[src/rtl/health_pkg.sv]
// Shared types, defaults and the saturating health update for the fighter health tracker.
// No ports; imported by fighter_health and health_tracker.
package health_pkg;

  typedef enum logic [1:0] {
    ALIVE  = 2'd0,
    INVULN = 2'd1,
    DEAD   = 2'd2
  } fighter_state_t;

  localparam int unsigned MAX_HEALTH_DEF = 300;
  localparam int unsigned IFRAMES_DEF    = 30;

  // Net damage and heal in one signed update, clamped to [0, max_h]. Plain int arithmetic
  // is wider than HEALTH_W+2 for any practical health width, so the difference never wraps.
  function automatic int sat_update(input int health, input int dmg, input int heal,
                                    input int max_h);
    int sum;
    sum = health - dmg + heal;
    if (sum < 0) return 0;
    if (sum > max_h) return max_h;
    return sum;
  endfunction

endpackage

[src/rtl/fighter_health.sv]
// One fighter channel: health register, ALIVE/INVULN/DEAD state machine and the
// post-hit invulnerability cooldown counted in frame ticks.
// Ports:
//   clk_i, rst_i        clock and synchronous active-high reset
//   frame_tick_i        one pulse per video frame, drives the cooldown
//   round_start_i       restore full health, same effect as reset
//   frozen_i            round is over: hits and heals ignored, cooldown keeps running
//   hit_i, damage_i     hit strobe and damage amount
//   heal_i, heal_amt_i  heal strobe and heal amount
//   health_o            current health (registered)
//   dead_o, invuln_o    state decodes (registered)
module fighter_health
  import health_pkg::*;
#(
  parameter int unsigned HEALTH_W   = 9,
  parameter int unsigned DMG_W      = 6,
  parameter int unsigned MAX_HEALTH = MAX_HEALTH_DEF,
  parameter int unsigned IFRAMES    = IFRAMES_DEF
) (
  input  logic                clk_i,
  input  logic                rst_i,
  input  logic                frame_tick_i,
  input  logic                round_start_i,
  input  logic                frozen_i,
  input  logic                hit_i,
  input  logic [DMG_W-1:0]    damage_i,
  input  logic                heal_i,
  input  logic [DMG_W-1:0]    heal_amt_i,
  output logic [HEALTH_W-1:0] health_o,
  output logic                dead_o,
  output logic                invuln_o
);

  localparam int unsigned CntW = $clog2(IFRAMES + 1);

  fighter_state_t      state_q, state_d;
  logic [CntW-1:0]     cnt_q, cnt_d;
  logic [HEALTH_W-1:0] health_q, health_d;

  logic                hit_ok, heal_ok;
  logic [DMG_W-1:0]    acc_dmg, acc_heal;
  logic [HEALTH_W-1:0] health_nxt;

  always_comb begin
    // A zero-damage hit is not a hit: it must not start invulnerability.
    hit_ok     = hit_i && (damage_i != '0) && (state_q == ALIVE) && !frozen_i;
    heal_ok    = heal_i && (state_q != DEAD) && !frozen_i;
    acc_dmg    = hit_ok ? damage_i : '0;
    acc_heal   = heal_ok ? heal_amt_i : '0;
    health_nxt = HEALTH_W'(sat_update(int'(health_q), int'(acc_dmg), int'(acc_heal),
                                      int'(MAX_HEALTH)));

    state_d  = state_q;
    cnt_d    = cnt_q;
    health_d = health_q;

    if (round_start_i) begin
      state_d  = ALIVE;
      cnt_d    = '0;
      health_d = HEALTH_W'(MAX_HEALTH);
    end else begin
      unique case (state_q)
        ALIVE: begin
          health_d = health_nxt;
          if (hit_ok) begin
            if (health_nxt == '0) begin
              state_d = DEAD;
            end else begin
              state_d = INVULN;
              cnt_d   = CntW'(IFRAMES);
            end
          end
        end
        INVULN: begin
          health_d = health_nxt;
          if (frame_tick_i) begin
            if (cnt_q == CntW'(1)) begin
              state_d = ALIVE;
              cnt_d   = '0;
            end else begin
              cnt_d = cnt_q - CntW'(1);
            end
          end
        end
        DEAD: begin
          // Absorbing; health already 0.
        end
        default: begin
          state_d = ALIVE;
        end
      endcase
    end
  end

  always_ff @(posedge clk_i) begin
    if (rst_i) begin
      state_q  <= ALIVE;
      cnt_q    <= '0;
      health_q <= HEALTH_W'(MAX_HEALTH);
    end else begin
      state_q  <= state_d;
      cnt_q    <= cnt_d;
      health_q <= health_d;
    end
  end

  assign health_o = health_q;
  assign dead_o   = (state_q == DEAD);
  assign invuln_o = (state_q == INVULN);

endmodule

[src/rtl/health_tracker.sv]
// N-fighter health tracker: one fighter_health channel per fighter plus the sticky
// round outcome (RoundOver, Winner, Draw) for the game FSM and HUD.
// Ports:
//   Clk, Reset          clock and synchronous active-high reset
//   FrameTick           one pulse per video frame
//   RoundStart          restore every fighter and clear the round outcome
//   Hit/Damage          per-fighter hit strobes and damage slices
//   Heal/HealAmt        per-fighter heal strobes and heal slices
//   Health              per-fighter health slices
//   Dead, Invuln        per-fighter state flags
//   RoundOver           sticky, set the cycle after at most one fighter remains alive
//   Winner              lowest surviving index, valid when RoundOver and !Draw
//   Draw                every fighter dead when the round ended
module health_tracker
  import health_pkg::*;
#(
  parameter int unsigned NUM_FIGHTERS = 2,
  parameter int unsigned HEALTH_W     = 9,
  parameter int unsigned MAX_HEALTH   = MAX_HEALTH_DEF,
  parameter int unsigned DMG_W        = 6,
  parameter int unsigned IFRAMES      = IFRAMES_DEF
) (
  input  logic                               Clk,
  input  logic                               Reset,
  input  logic                               FrameTick,
  input  logic                               RoundStart,
  input  logic [NUM_FIGHTERS-1:0]            Hit,
  input  logic [NUM_FIGHTERS*DMG_W-1:0]      Damage,
  input  logic [NUM_FIGHTERS-1:0]            Heal,
  input  logic [NUM_FIGHTERS*DMG_W-1:0]      HealAmt,
  output logic [NUM_FIGHTERS*HEALTH_W-1:0]   Health,
  output logic [NUM_FIGHTERS-1:0]            Dead,
  output logic [NUM_FIGHTERS-1:0]            Invuln,
  output logic                               RoundOver,
  output logic [$clog2(NUM_FIGHTERS)-1:0]    Winner,
  output logic                               Draw
);

  localparam int unsigned WinW   = $clog2(NUM_FIGHTERS);
  localparam int unsigned AliveW = $clog2(NUM_FIGHTERS + 1);

  logic            round_over_q, round_over_d;
  logic [WinW-1:0] winner_q, winner_d, winner_nxt;
  logic            draw_q, draw_d;
  logic [AliveW-1:0] alive_cnt;

  for (genvar i = 0; i < NUM_FIGHTERS; i++) begin : g_fighter
    fighter_health #(
      .HEALTH_W  (HEALTH_W),
      .DMG_W     (DMG_W),
      .MAX_HEALTH(MAX_HEALTH),
      .IFRAMES   (IFRAMES)
    ) u_fighter (
      .clk_i        (Clk),
      .rst_i        (Reset),
      .frame_tick_i (FrameTick),
      .round_start_i(RoundStart),
      .frozen_i     (round_over_q),
      .hit_i        (Hit[i]),
      .damage_i     (Damage[i*DMG_W +: DMG_W]),
      .heal_i       (Heal[i]),
      .heal_amt_i   (HealAmt[i*DMG_W +: DMG_W]),
      .health_o     (Health[i*HEALTH_W +: HEALTH_W]),
      .dead_o       (Dead[i]),
      .invuln_o     (Invuln[i])
    );
  end

  always_comb begin
    // Scan downwards so the last assignment leaves the lowest surviving index.
    alive_cnt  = '0;
    winner_nxt = '0;
    for (int i = int'(NUM_FIGHTERS) - 1; i >= 0; i--) begin
      if (!Dead[i]) begin
        alive_cnt  = alive_cnt + AliveW'(1);
        winner_nxt = WinW'(i);
      end
    end

    round_over_d = round_over_q;
    winner_d     = winner_q;
    draw_d       = draw_q;

    if (RoundStart) begin
      round_over_d = 1'b0;
      winner_d     = '0;
      draw_d       = 1'b0;
    end else if (!round_over_q && (alive_cnt <= AliveW'(1))) begin
      round_over_d = 1'b1;
      winner_d     = winner_nxt;
      draw_d       = (alive_cnt == '0);
    end
  end

  always_ff @(posedge Clk) begin
    if (Reset) begin
      round_over_q <= 1'b0;
      winner_q     <= '0;
      draw_q       <= 1'b0;
    end else begin
      round_over_q <= round_over_d;
      winner_q     <= winner_d;
      draw_q       <= draw_d;
    end
  end

  assign RoundOver = round_over_q;
  assign Winner    = winner_q;
  assign Draw      = draw_q;

endmodule

[config.mk]
export PLATFORM = ihp-sg13g2
export DESIGN_NAME = health_tracker
export DESIGN_NICKNAME = d
export VERILOG_FILES = /design/src/rtl/health_pkg.sv /design/src/rtl/fighter_health.sv /design/src/rtl/health_tracker.sv
export SDC_FILE = /design/constraint.sdc
export NUM_CORES = 1
export LEC_CHECK = 0
export ABC_CLOCK_PERIOD_IN_PS = 2750
export BUFFER_PORTS_ARGS = -buffer_cell sg13g2_buf_1
export CAP_MARGIN = 25
export CELL_PAD_IN_SITES_DETAIL_PLACEMENT = 1
export CELL_PAD_IN_SITES_GLOBAL_PLACEMENT = 1
export CORE_UTILIZATION = 25
export DETAILED_ROUTE_END_ITERATION = 6
export PLACE_DENSITY_LB_ADDON = 0.15
export SLEW_MARGIN = 10
export SYNTH_ARGS = -nofsm -noshare
export SYNTH_HDL_FRONTEND = slang
export SYNTH_SLANG_ARGS = --single-unit
export TNS_END_PERCENT = 10
[constraint.sdc]
create_clock -name Clk -period 2.75 [get_ports Clk]
set_clock_uncertainty 0.15 [all_clocks]
set_input_delay 0.1375 -clock Clk [delete_from_list [all_inputs] [get_ports Clk]]
set_output_delay 0.1375 -clock Clk [all_outputs]
set_load 0.01 [all_outputs]
==> reports/metrics.csv, run 1 <==
metric,value,unit
status,"finished, final reports clean",
Core Rows,46,
H-tree Lvls,3,
RSZ-0062 raised after global routing,yes,
post-synthesis register bit count,35,
Post-synth top flop,dfrbpq_1,
antenna cell count,0,
Avg Vias per Cell,6.064,
initial core utilization,0.2553,
dominant cell by count in the synthesized netlist,nor2_1,
Synth-to-Final Area Change,16.29,%
worst skew pair latency,0.17,ns
CP startpoint kind,flop,
pwr/cell area,208.1,nW/um2
DIE HEIGHT,211.9,um
Final Hold Fails,0,
initial antenna violation count,0,
CP Buf/Inv Count,1,
CP required,2.65,ns
Metal4 wire len,322,um
syn avg cell area,12.05,um2
Overflow after GRT,0,
well tap count,0,
"Reg clk slew, reported paths",0.03,ns
final setup fails,0,
CTS tree,built,
synth unique cells,40,
main combinational cell family by area after synthesis,simple AND/OR/NAND/NOR gates,
Worst Path Max Fanout,4,
setup ws final,0.1271,ns
period utilization,0.9538,
Crit. Startpoint,g_fighter[1].u_fighter.health_o[0],
Worst R2R Start,g_fighter[1].u_fighter.health_o[0],
post-synthesis mux area share,0.03248,
hold wc startpoint,RoundStart,
Place WS,-0.02384,ns
clk sinks,35,
leakage,1.289,uW
Num CTS Buffers,9,
Peak VDD IR,2.363,mV
Syn. warnings,1,
Syn Std Cell Area,7820,um2
clk buf depth,2,
xor and xnor fraction of the mapped netlist area,0.06868,
Synth top area share,0.2193,
Tmin final,2.623,ns
critical path class,flop to flop,
cell-by-cell listing of the critical path,nor2b_2 > buf_2 > o21ai_1 > mux2_1 > xnor2_1 > a221oi_1 > a22oi_1 > xnor2_1 > or4_1 > a221oi_1 > or4_1 > nand3b_1 > nor4_1 > nor3_1,
share of layout cells above drive strength 1,0.08055,
number of global-route vias before repair,4988,
leading post-synthesis cells by cell area,"dfrbpq_1 (22%), a21oi_1 (6.3%), o21ai_1 (6.0%)",
nets,836,
"area leader, netlist",dfrbpq_1,
sequential area share after synthesis,0.2193,
"antenna viol nets, final",0,
CTS Hold Buffers Added,0,
max-fanout violation count,0,
Metal2 wire length,12490,um
Hold WC Path Type,input pin to flop,
slew at the pin with the worst max-slew slack,0.4374,ns
critical path's top delay family,simple AND/OR/NAND/NOR gates,
total power,1893,uW
# DRC,0,
critical path arrival,2.52,ns
Critical-path top delay cell,a221oi_1,
total track usage,0.06211,
Peak Freq,381.3,MHz
die area,44880,um2
Max-Slew Margin vs Limit,0.8256,
post-synthesis simple-gate area fraction,0.3740,
io pins,57,
fin. max-slew vios,0,
Mapped Cells,649,
Synth top cells by count,"nor2_1 (62), a21oi_1 (54), o21ai_1 (52)",
"wirelength, routed",21530,um
Metal3 Wirelength,8721,um
largest net degree at the start of global routing,9,
CP peak stage delay,0.25,ns
die width,211.9,um
first-pass GRT wire length,32820,um
vias,4894,
CP Capture Type,flop,
area of the core,30630,um2
Setup TNS,0,ns
port bufs,56,
post-detail-place hpwl,17410,um
drt initial violations,290,
GP Congestion,0.4723,
Detailed Routing Iterations Pass 1,4,
CTS Root Cell,buf_8,
compound-cell area share of the yosys netlist,0.2083,
number of max-cap violations,0,
routed len/inst,26.68,um
[timing repair]
action,CTS,global route
resized for setup,0,33
setup endpoints to repair,0,30
setup buffers,0,43
[path summary, 6_finish.rpt]
| check | cells past startpoint | slack (ns) | endpoint |
|---|---|---|---|
| max | 14 | 0.13 | g_fighter[1].u_fighter.cnt_q[2] |
| min | 3 | 0.1 | g_fighter[0].u_fighter.cnt_q[3] |
| max reg2reg | 14 | 0.13 | g_fighter[1].u_fighter.cnt_q[2] |
| min reg2reg | 2 | 0.15 | Winner |
[state kept, by name, summed over array words and instances (netlist names)]
name                          cells
RoundOver                         1
g_fighter.u_fighter.state_q       4
g_fighter.u_fighter.health_o     18
Draw                              1
Winner                            1
g_fighter.u_fighter.cnt_q        10
[power by group]
group | total, uW | switching [uW] | internal, uW
Clock | 404 | 157 | 246
Sequential | 744 | 26.3 | 718
Combinational | 745 | 421 | 324
Total | 1890 | 604 | 1290
[logic make-up after synthesis]
family | count (synthesis)
DFF | 35
xor gates and xnor gates | 37
muxes | 14
buffers and inverters | 89
AOI/OAI and AO/OA | 157
other | 1
and+or+nand+nor | 316
[stage by stage]
| stage | utilization | area [um2] | std cells | hold WS, ns |
|---|---|---|---|---|
| after global routing | 0.2969 | 9094 | 807 | 0.1120 |
| after detailed placement | 0.2743 | 8401 | 750 | 0.1560 |
| after CTS | 0.2821 | 8640 | 764 | 0.08657 |
| after floorplan | - | 8067 | 683 | 0.1065 |
| after global placement | 0.2743 | 8401 | 750 | 0.1370 |
| final | 0.2969 | 9094 | 807 | 0.09838 |
[area by class of cell]
| cell class | instances | area, um2 |
|---|---|---|
| tie cells | 35 | 254.0 |
| repair buffers | 169 | 1274 |
| flip-flops and latches | 35 | 1727 |
| fillers | 2435 | 21540 |
| inverters | 30 | 168.7 |
| clock inverters | 5 | 27.22 |
| clock buffers | 9 | 212.3 |
| multi-input cells | 524 | 5431 |
[worst reg2reg max path, delay by kind of cell, from the launching register on]
kind                   cells  stage delay [ns]
multiplexers               1             0.20
XOR/XNOR                   2             0.34
buffers and inverters      1             0.09
AO/OA/AOI/OAI              4             0.72
AND/OR/NAND/NOR            6             0.80
flip-flops                 1             0.19
[layout by cell type (no fill, tap or decap), drive strengths merged, types with 12 or more instances in the layout]
| cell | n |
|---|---|
| o21ai | 52 |
| inv | 35 |
| nor2 | 63 |
| nand3 | 27 |
| dfrbpq | 35 |
| or3 | 12 |
| nand2 | 47 |
| a22oi | 15 |
| and2 | 23 |
| nand4 | 12 |
| nor4 | 13 |
| a221oi | 23 |
| mux2 | 14 |
| a21oi | 57 |
| xnor2 | 30 |
| or2 | 17 |
| nor3 | 29 |
| nand2b | 18 |
| nor2b | 24 |
| tiehi | 35 |
| buf | 178 |
[layer usage]
metal,vias to the layer above,part of all wire,track usage
Metal5,-,0,0
Metal4,0,0.015,0
Metal3,63,0.41,0.08991
Metal2,2256,0.58,0.1670
Metal1,2575,-,-
No activity file was read; power rests on OpenSTA's default activity.
==> run 2: changes to the inputs <==
- CAP_MARGIN: 25 -> 30
- CELL_PAD_IN_SITES_DETAIL_PLACEMENT: 1 -> unset
- CELL_PAD_IN_SITES_GLOBAL_PLACEMENT: 1 -> unset
==> run 2 against run 1 <==
Critical path depth is 3 higher. Largest power group is now registers. Final cell count shrank 2.4%. Die area stayed put. Sequential share of layout area up 0.30 points. Worst hold slack better by 0.018 ns. Setup slack better by 0.027 ns. Count of clock-buffer cells in the layout unchanged. Non-clock buffer count is 19 lower.
==> reports/metrics.csv, run 2 (synthesized netlist as in run 1, its figures left out) <==
metric,value,unit,change
status,"finished, final reports clean",,
"most common cell after layout, fill and taps aside",buf_1,,
drt initial violations,324,,+12%
Peak Freq,385.3,MHz,+1.0%
total track usage,0.05611,,-0.005995
combinational share of power,0.380,,-0.014
number of global-route vias before repair,4767,,-4.4%
Num CTS Buffers,9,,unchanged
internal power,1263,uW,-1.8%
Metal2 track demand over resource,0.1381,,-0.02889
r2r endpoint,g_fighter[1].u_fighter.cnt_q[2],,
Detailed Routing Iterations Pass 1,4,,unchanged
CTS Root Cell,buf_8,,
Peak VDD IR,5.225,mV,+120%
share of layout cells above drive strength 1,0.06091,,-0.01963
total power,1830,uW,-3.3%
Tmin final,2.596,ns,-0.02725 ns
Overflow after GRT,0,,unchanged
pwr/cell area,205.5,nW/um2,-1.3%
CP required,2.65,ns,about the same
Clk pwr share,0.215,,+0.002
leakage,1.370,uW,+6.3%
Synth-to-Final Area Change,13.87,%,
fin. max-slew vios,0,,unchanged
Avg Vias per Cell,6.104,,+0.65%
Worst R2R Start,g_fighter[1].u_fighter.health_o[0],,
Final Hold Fails,0,,unchanged
placed cell count,750,,unchanged
antenna cell count,0,,unchanged
port bufs,56,,unchanged
Core Rows,46,,unchanged
Hold Crit Endpoint,g_fighter[0].u_fighter.health_o[7],,
"antenna viol nets, final",0,,unchanged
clk sinks,35,,unchanged
Max-Slew Margin vs Limit,0.8328,,+0.007266
max reg flops,18,,unchanged
part of the power in registers,0.405,,+0.012
post-route insts no fill,788,,-2.4%
DIE HEIGHT,211.9,um,unchanged
Net Sw Frac,0.3089,,-0.01040
CP Capture Type,flop,,
period utilization,0.9439,,-0.009908
Worst R2R Setup Slack,0.15,ns,+0.03 ns
die width,211.9,um,unchanged
hold wc startpoint,RoundStart,,
most frequent cells in the layout,"buf_1 (137), nor2_1 (62), o21ai_1 (52), a21oi_1 (52), nand2_1 (45)",,
largest net degree at the start of global routing,9,,unchanged
grt Metal4 use,0.0005915,,+0.0005915
most used routing layer,Metal2,,
cell count of the worst reg-to-reg path,17,,+3
vias,4810,,-1.7%
first-pass GRT wire length,29870,um,-9.0%
critical path arrival,2.50,ns,-0.02 ns
well tap count,0,,unchanged
clk buf depth,2,,unchanged
"wirelength, routed",19160,um,-11%
post-detail-place hpwl,15810,um,-9.2%
GRT Metal3 Usage,0.09067,,+0.0007645
routed len/inst,24.32,um,-8.8%
NetSw,565.3,uW,-6.5%
critical path class,flop to flop,,
worst skew pair latency,0.17,ns,about the same
die area,44880,um2,unchanged
area of the core,30630,um2,unchanged
RSZ-0062 raised after global routing,yes,,
hold depth,3,,unchanged
initial antenna violation count,0,,unchanged
initial core utilization,0.2553,,unchanged
Worst Path Max Fanout,5,,+1
GP Congestion,0.4820,,+2.1%
"Reg clk slew, reported paths",0.03,ns,about the same
io pins,57,,unchanged
H-tree Lvls,3,,unchanged
slew at the pin with the worst max-slew slack,0.4192,ns,-0.01822 ns
nets,817,,-2.3%
max-fanout violation count,0,,unchanged
final core occ,0.2907,,-0.006160
CTS Hold Buffers Added,0,,unchanged
Hold WC Path Type,input pin to flop,,
CP startpoint kind,flop,,
CTS tree,built,,
number of max-cap violations,0,,unchanged
final setup fails,0,,unchanged
# DRC,0,,unchanged
-- run 2: changes by cell type in the layout (fill, tap and decap cells not counted), sizes merged --
cell	change
buf	-19
-- run 2: worst max-delay path, stage by stage, from the launching register on --
cell	delay, ns
dfrbpq_2	0.19
nor2b_2	0.09
a221oi_1	0.08
buf_2	0.10
o21ai_1	0.14
nand3_1	0.16
buf_1	0.11
xnor2_1	0.08
buf_2	0.11
buf_1	0.08
a221oi_1	0.11
or4_1	0.24
a22oi_1	0.15
nor2b_2	0.15
or4_1	0.13
nand3b_1	0.17
nor4_2	0.15
nor3_1	0.07
-- run 2: timing repair --
action / CTS / global route
endpoints found under the hold margin: 0 / 0
gates resized for setup: 0 / 20
endpoints found under the setup margin: 0 / 28
setup buffers: 0 / 24
-- run 2: cell type report --
cell class / instances / area, um2
Clock buffer: 9 / 212.3
Clock inverter: 5 / 27.22
Fill cell: 2202 / 21730
Inverter: 30 / 168.7
Multi-Input combinational cell: 524 / 5412
Sequential cell: 35 / 1718
Tie cell: 35 / 254.0
Timing Repair Buffer: 150 / 1112
-- run 2: how the worst max path moves through the flow --
| stage | from | end | slack, ns | depth (start not counted) |
|---|---|---|---|---|
| 3_3_place_gp | Damage[6] | g_fighter[1].u_fighter.health_o[0] | 0.03 | 15 |
| 4_1_cts | g_fighter[1].u_fighter.health_o[0] | g_fighter[1].u_fighter.health_o[0] | 0.0008 | 14 |
| 6_report | g_fighter[1].u_fighter.health_o[0] | g_fighter[1].u_fighter.cnt_q[2] | 0.15 | 17 |
| 5_1_grt | g_fighter[1].u_fighter.health_o[0] | g_fighter[1].u_fighter.health_o[0] | -0.08 | 16 |
| 2_1_floorplan | g_fighter[1].u_fighter.health_o[0] | g_fighter[1].u_fighter.health_o[0] | 0.13 | 16 |
| 3_5_place_dp | Damage[6] | g_fighter[1].u_fighter.health_o[0] | -0.03 | 15 |
-- run 2: routing by layer --
metal	routed length, um	share of wire
Metal2	10040	0.52
Metal3	8558	0.45
Metal4	568	0.030
Metal5	0	0
-- run 2: power by group through the flow --
stage	Sequential, uW	Clock [uW]	Combinational (uW)
2_1_floorplan	742	0	496
3_3_place_gp	749	0	651
3_5_place_dp	749	0	653
4_1_cts	743	406	658
5_1_grt	747	430	774
6_report	742	393	695
-- run 2: through the flow --
| stage | hold slack, ns | area [um2] | setup slack, ns | setup TNS, ns |
|---|---|---|---|---|
| 2_1_floorplan | 0.1065 | 8067 | 0.1311 | 0 |
| 3_3_place_gp | 0.1446 | 8399 | 0.03339 | 0 |
| 3_5_place_dp | 0.1525 | 8399 | -0.02805 | -0.06051 |
| 4_1_cts | 0.1126 | 8638 | 0.0007787 | 0 |
| 5_1_grt | 0.1438 | 8905 | -0.08152 | -0.7812 |
| 6_report | 0.1162 | 8905 | 0.1544 | 0 |
==> run 3: changes to the inputs <==
- ABC_AREA: unset -> 1
==> run 3 against run 2 <==
The flow now finishes with violations (negative setup slack). Setup slack worse by 0.23 ns. Fmax is 8.1% lower. Synthesized cell count is 14% lower. Die area is 18% lower. First-iteration DRC count is 67% lower. Synthesized area is 21% lower.
==> reports/metrics.csv, run 3 <==
metric,value,unit,change
status,"finished, violations left",,
failing checks,negative setup slack,,
Syn Std Cell Area,6189,um2,-21%
number of max-cap violations,0,,unchanged
Max-Slew Margin vs Limit,0.8478,,+0.01503
Post-synth top flop,dfrbpq_1,,
dominant cell by count in the synthesized netlist,nand2_1,,
fin. max-slew vios,0,,unchanged
Mapped Cells,559,,-14%
vias,3563,,-26%
io pins,57,,unchanged
port bufs,56,,unchanged
routed len/inst,19.71,um,-19%
Overflow after GRT,0,,unchanged
dpl cell area,6967,um2,-17%
CP peak stage delay,0.20,ns,-0.04 ns
initial antenna violation count,0,,unchanged
leading post-synthesis cells by cell area,"dfrbpq_1 (28%), nand2_1 (15%), nand3_1 (10%)",,
most frequent cells in the layout,"nand2_1 (110), buf_1 (103), inv_1 (71), nand3_1 (71), nand2_2 (57)",,
critical path class,flop to flop,,
total power,2077,uW,+13%
CP Capture Type,flop,,
DIE HEIGHT,192.3,um,-9.2%
area of the core,24330,um2,-21%
Synth-to-Final Area Change,20.38,%,
# DRC,0,,unchanged
Synth top cells by count,"nand2_1 (128), nand3_1 (71), inv_1 (67)",,
"area leader, netlist",dfrbpq_1,,
GP Congestion,0.4757,,-1.3%
Peak VDD IR,9.233,mV,+77%
critical path arrival,2.74,ns,+0.24 ns
Avg Vias per Cell,5.083,,-17%
CTS Root Cell,buf_8,,
die area,36990,um2,-18%
CP required,2.66,ns,about the same
sequential area share after synthesis,0.2770,,+0.05777
slew at the pin with the worst max-slew slack,0.3815,ns,-0.03768 ns
RSZ-0062 raised after global routing,yes,,
Detailed Routing Iterations Pass 1,5,,+1
initial core utilization,0.2544,,-0.0008822
final setup fails,6,,+6
largest net degree at the start of global routing,9,,unchanged
max reg flops,18,,unchanged
Num CTS Buffers,9,,unchanged
syn avg cell area,11.07,um2,-8.1%
nets,730,,-11%
post-detail-place hpwl,11630,um,-26%
Tmin final,2.825,ns,+0.2293 ns
Hold WC Path Type,input pin to flop,,
clk buf depth,2,,unchanged
Synth top area share,0.2770,,+0.05777
CTS tree,built,,
Final Cell Area,7450,um2,-16%
Setup TNS,-0.3235,ns,-0.3235 ns
CP startpoint kind,flop,,
Worst Path Max Fanout,7,,+2
period utilization,1.027,,+0.08336
setup ws final,-0.07488,ns,-0.2293 ns
"wirelength, routed",13820,um,-28%
Critical-path top delay cell,dfrbpq_2,,
Final Hold Fails,0,,unchanged
antenna cell count,0,,unchanged
max-fanout violation count,0,,unchanged
"antenna viol nets, final",0,,unchanged
final core occ,0.3063,,+0.01553
share of layout cells above drive strength 1,0.1498,,+0.08887
"most common cell after layout, fill and taps aside",nand2_1,,
die width,192.3,um,-9.2%
post-synthesis register bit count,35,,unchanged
Syn. warnings,1,,unchanged
Hold WS,0.1181,ns,+0.001875 ns
"Reg clk slew, reported paths",0.03,ns,about the same
Core Rows,41,,-11%
leakage,1.066,uW,-22%
well tap count,0,,unchanged
first-pass GRT wire length,21750,um,-27%
worst skew pair latency,0.18,ns,about the same
clk sinks,35,,unchanged
drt initial violations,108,,-67%
synth unique cells,31,,-23%
number of global-route vias before repair,3645,,-24%
pwr/cell area,278.8,nW/um2,+36%
total track usage,0.05050,,-0.005612
H-tree Lvls,3,,unchanged
Peak Freq,354.0,MHz,-8.1%
CP most frequent cell,nand2_2,,
run 3: cell types whose count changed after synthesis, moves of 14 or more:
cell | previous run | this run
nor3_1 | 29 | 4
a21oi_1 | 54 | 28
nand2_2 | 0 | 39
xnor2_1 | 30 | 11
nor2_1 | 62 | 48
nand2_1 | 47 | 128
and2_1 | 22 | 0
mux2_1 | 14 | 0
buf_1 | 43 | 11
o21ai_1 | 52 | 26
nand3_1 | 27 | 71
or2_1 | 16 | 2
inv_1 | 29 | 67
a221oi_1 | 23 | 1
run 3: final cells by class:
cell class,instances,area [um2]
clock buffers,9,212.3
tie cells,35,254.0
clock inverters,5,27.22
multi-input cells,432,3968
flip-flops and latches,35,1722
inverters,76,439.1
repair buffers,109,827.4
fillers,1743,16880
run 3: kinds of logic after synthesis:
group	Yosys count	share of synthesized area
xor+xnor	22	0.05160
buf+inv	91	0.09440
simple gates	348	0.4799
other cells	1	0.001173
compound gates	62	0.09586
flops	35	0.2770
run 3: where the power goes:
group	switching, uW	internal, uW
registers	34.9	743
clock network	164	246
logic	539	348
total	739	1340
run 3: what timing repair did:
action,CTS,global route
setup buffers,8,11
resized for setup,8,21
hold buffers,0,0
pin swaps,10,20
endpoints found under the setup margin,8,13
cloned,0,0
run 3: routing by layer:
metal,global-route usage,wire (um),vias up
Metal1,-,-,2039
Metal2,0.1138,7119,1494
Metal3,0.09009,6565,30
Metal4,0,131,0
Metal5,0,0,-
run 3: stage by stage:
| step | worst slack [ns] | instances |
|---|---|---|
| 3_3_place_gp | -0.09527 | 668 |
| 6_report | -0.07488 | 701 |
| 4_1_cts | -0.005924 | 690 |
| 2_1_floorplan | 0.2622 | 593 |
| 5_1_grt | -0.3398 | 701 |
| 3_5_place_dp | -0.1027 | 668 |
run 3: path summary, 6_finish.rpt:
path	from	depth (start not counted)	end	slack [ns]
hold / removal	RoundStart	3	g_fighter[0].u_fighter.health_o[3]	0.12
hold reg to reg	g_fighter[0].u_fighter.health_o[8]	2	g_fighter[0].u_fighter.health_o[8]	0.19
setup / recovery	g_fighter[0].u_fighter.state_q[1]	29	g_fighter[0].u_fighter.cnt_q[1]	-0.07
setup reg to reg	g_fighter[0].u_fighter.state_q[1]	29	g_fighter[0].u_fighter.cnt_q[1]	-0.07
run 3: worst max-delay path, delay by kind of cell (launching register included):
kind / cells / cell delay [ns]
AOI/OAI and AO/OA: 1 / 0.12
buffers and inverters: 5 / 0.41
DFF: 1 / 0.20
xor gates and xnor gates: 1 / 0.10
and+or+nand+nor: 22 / 1.74
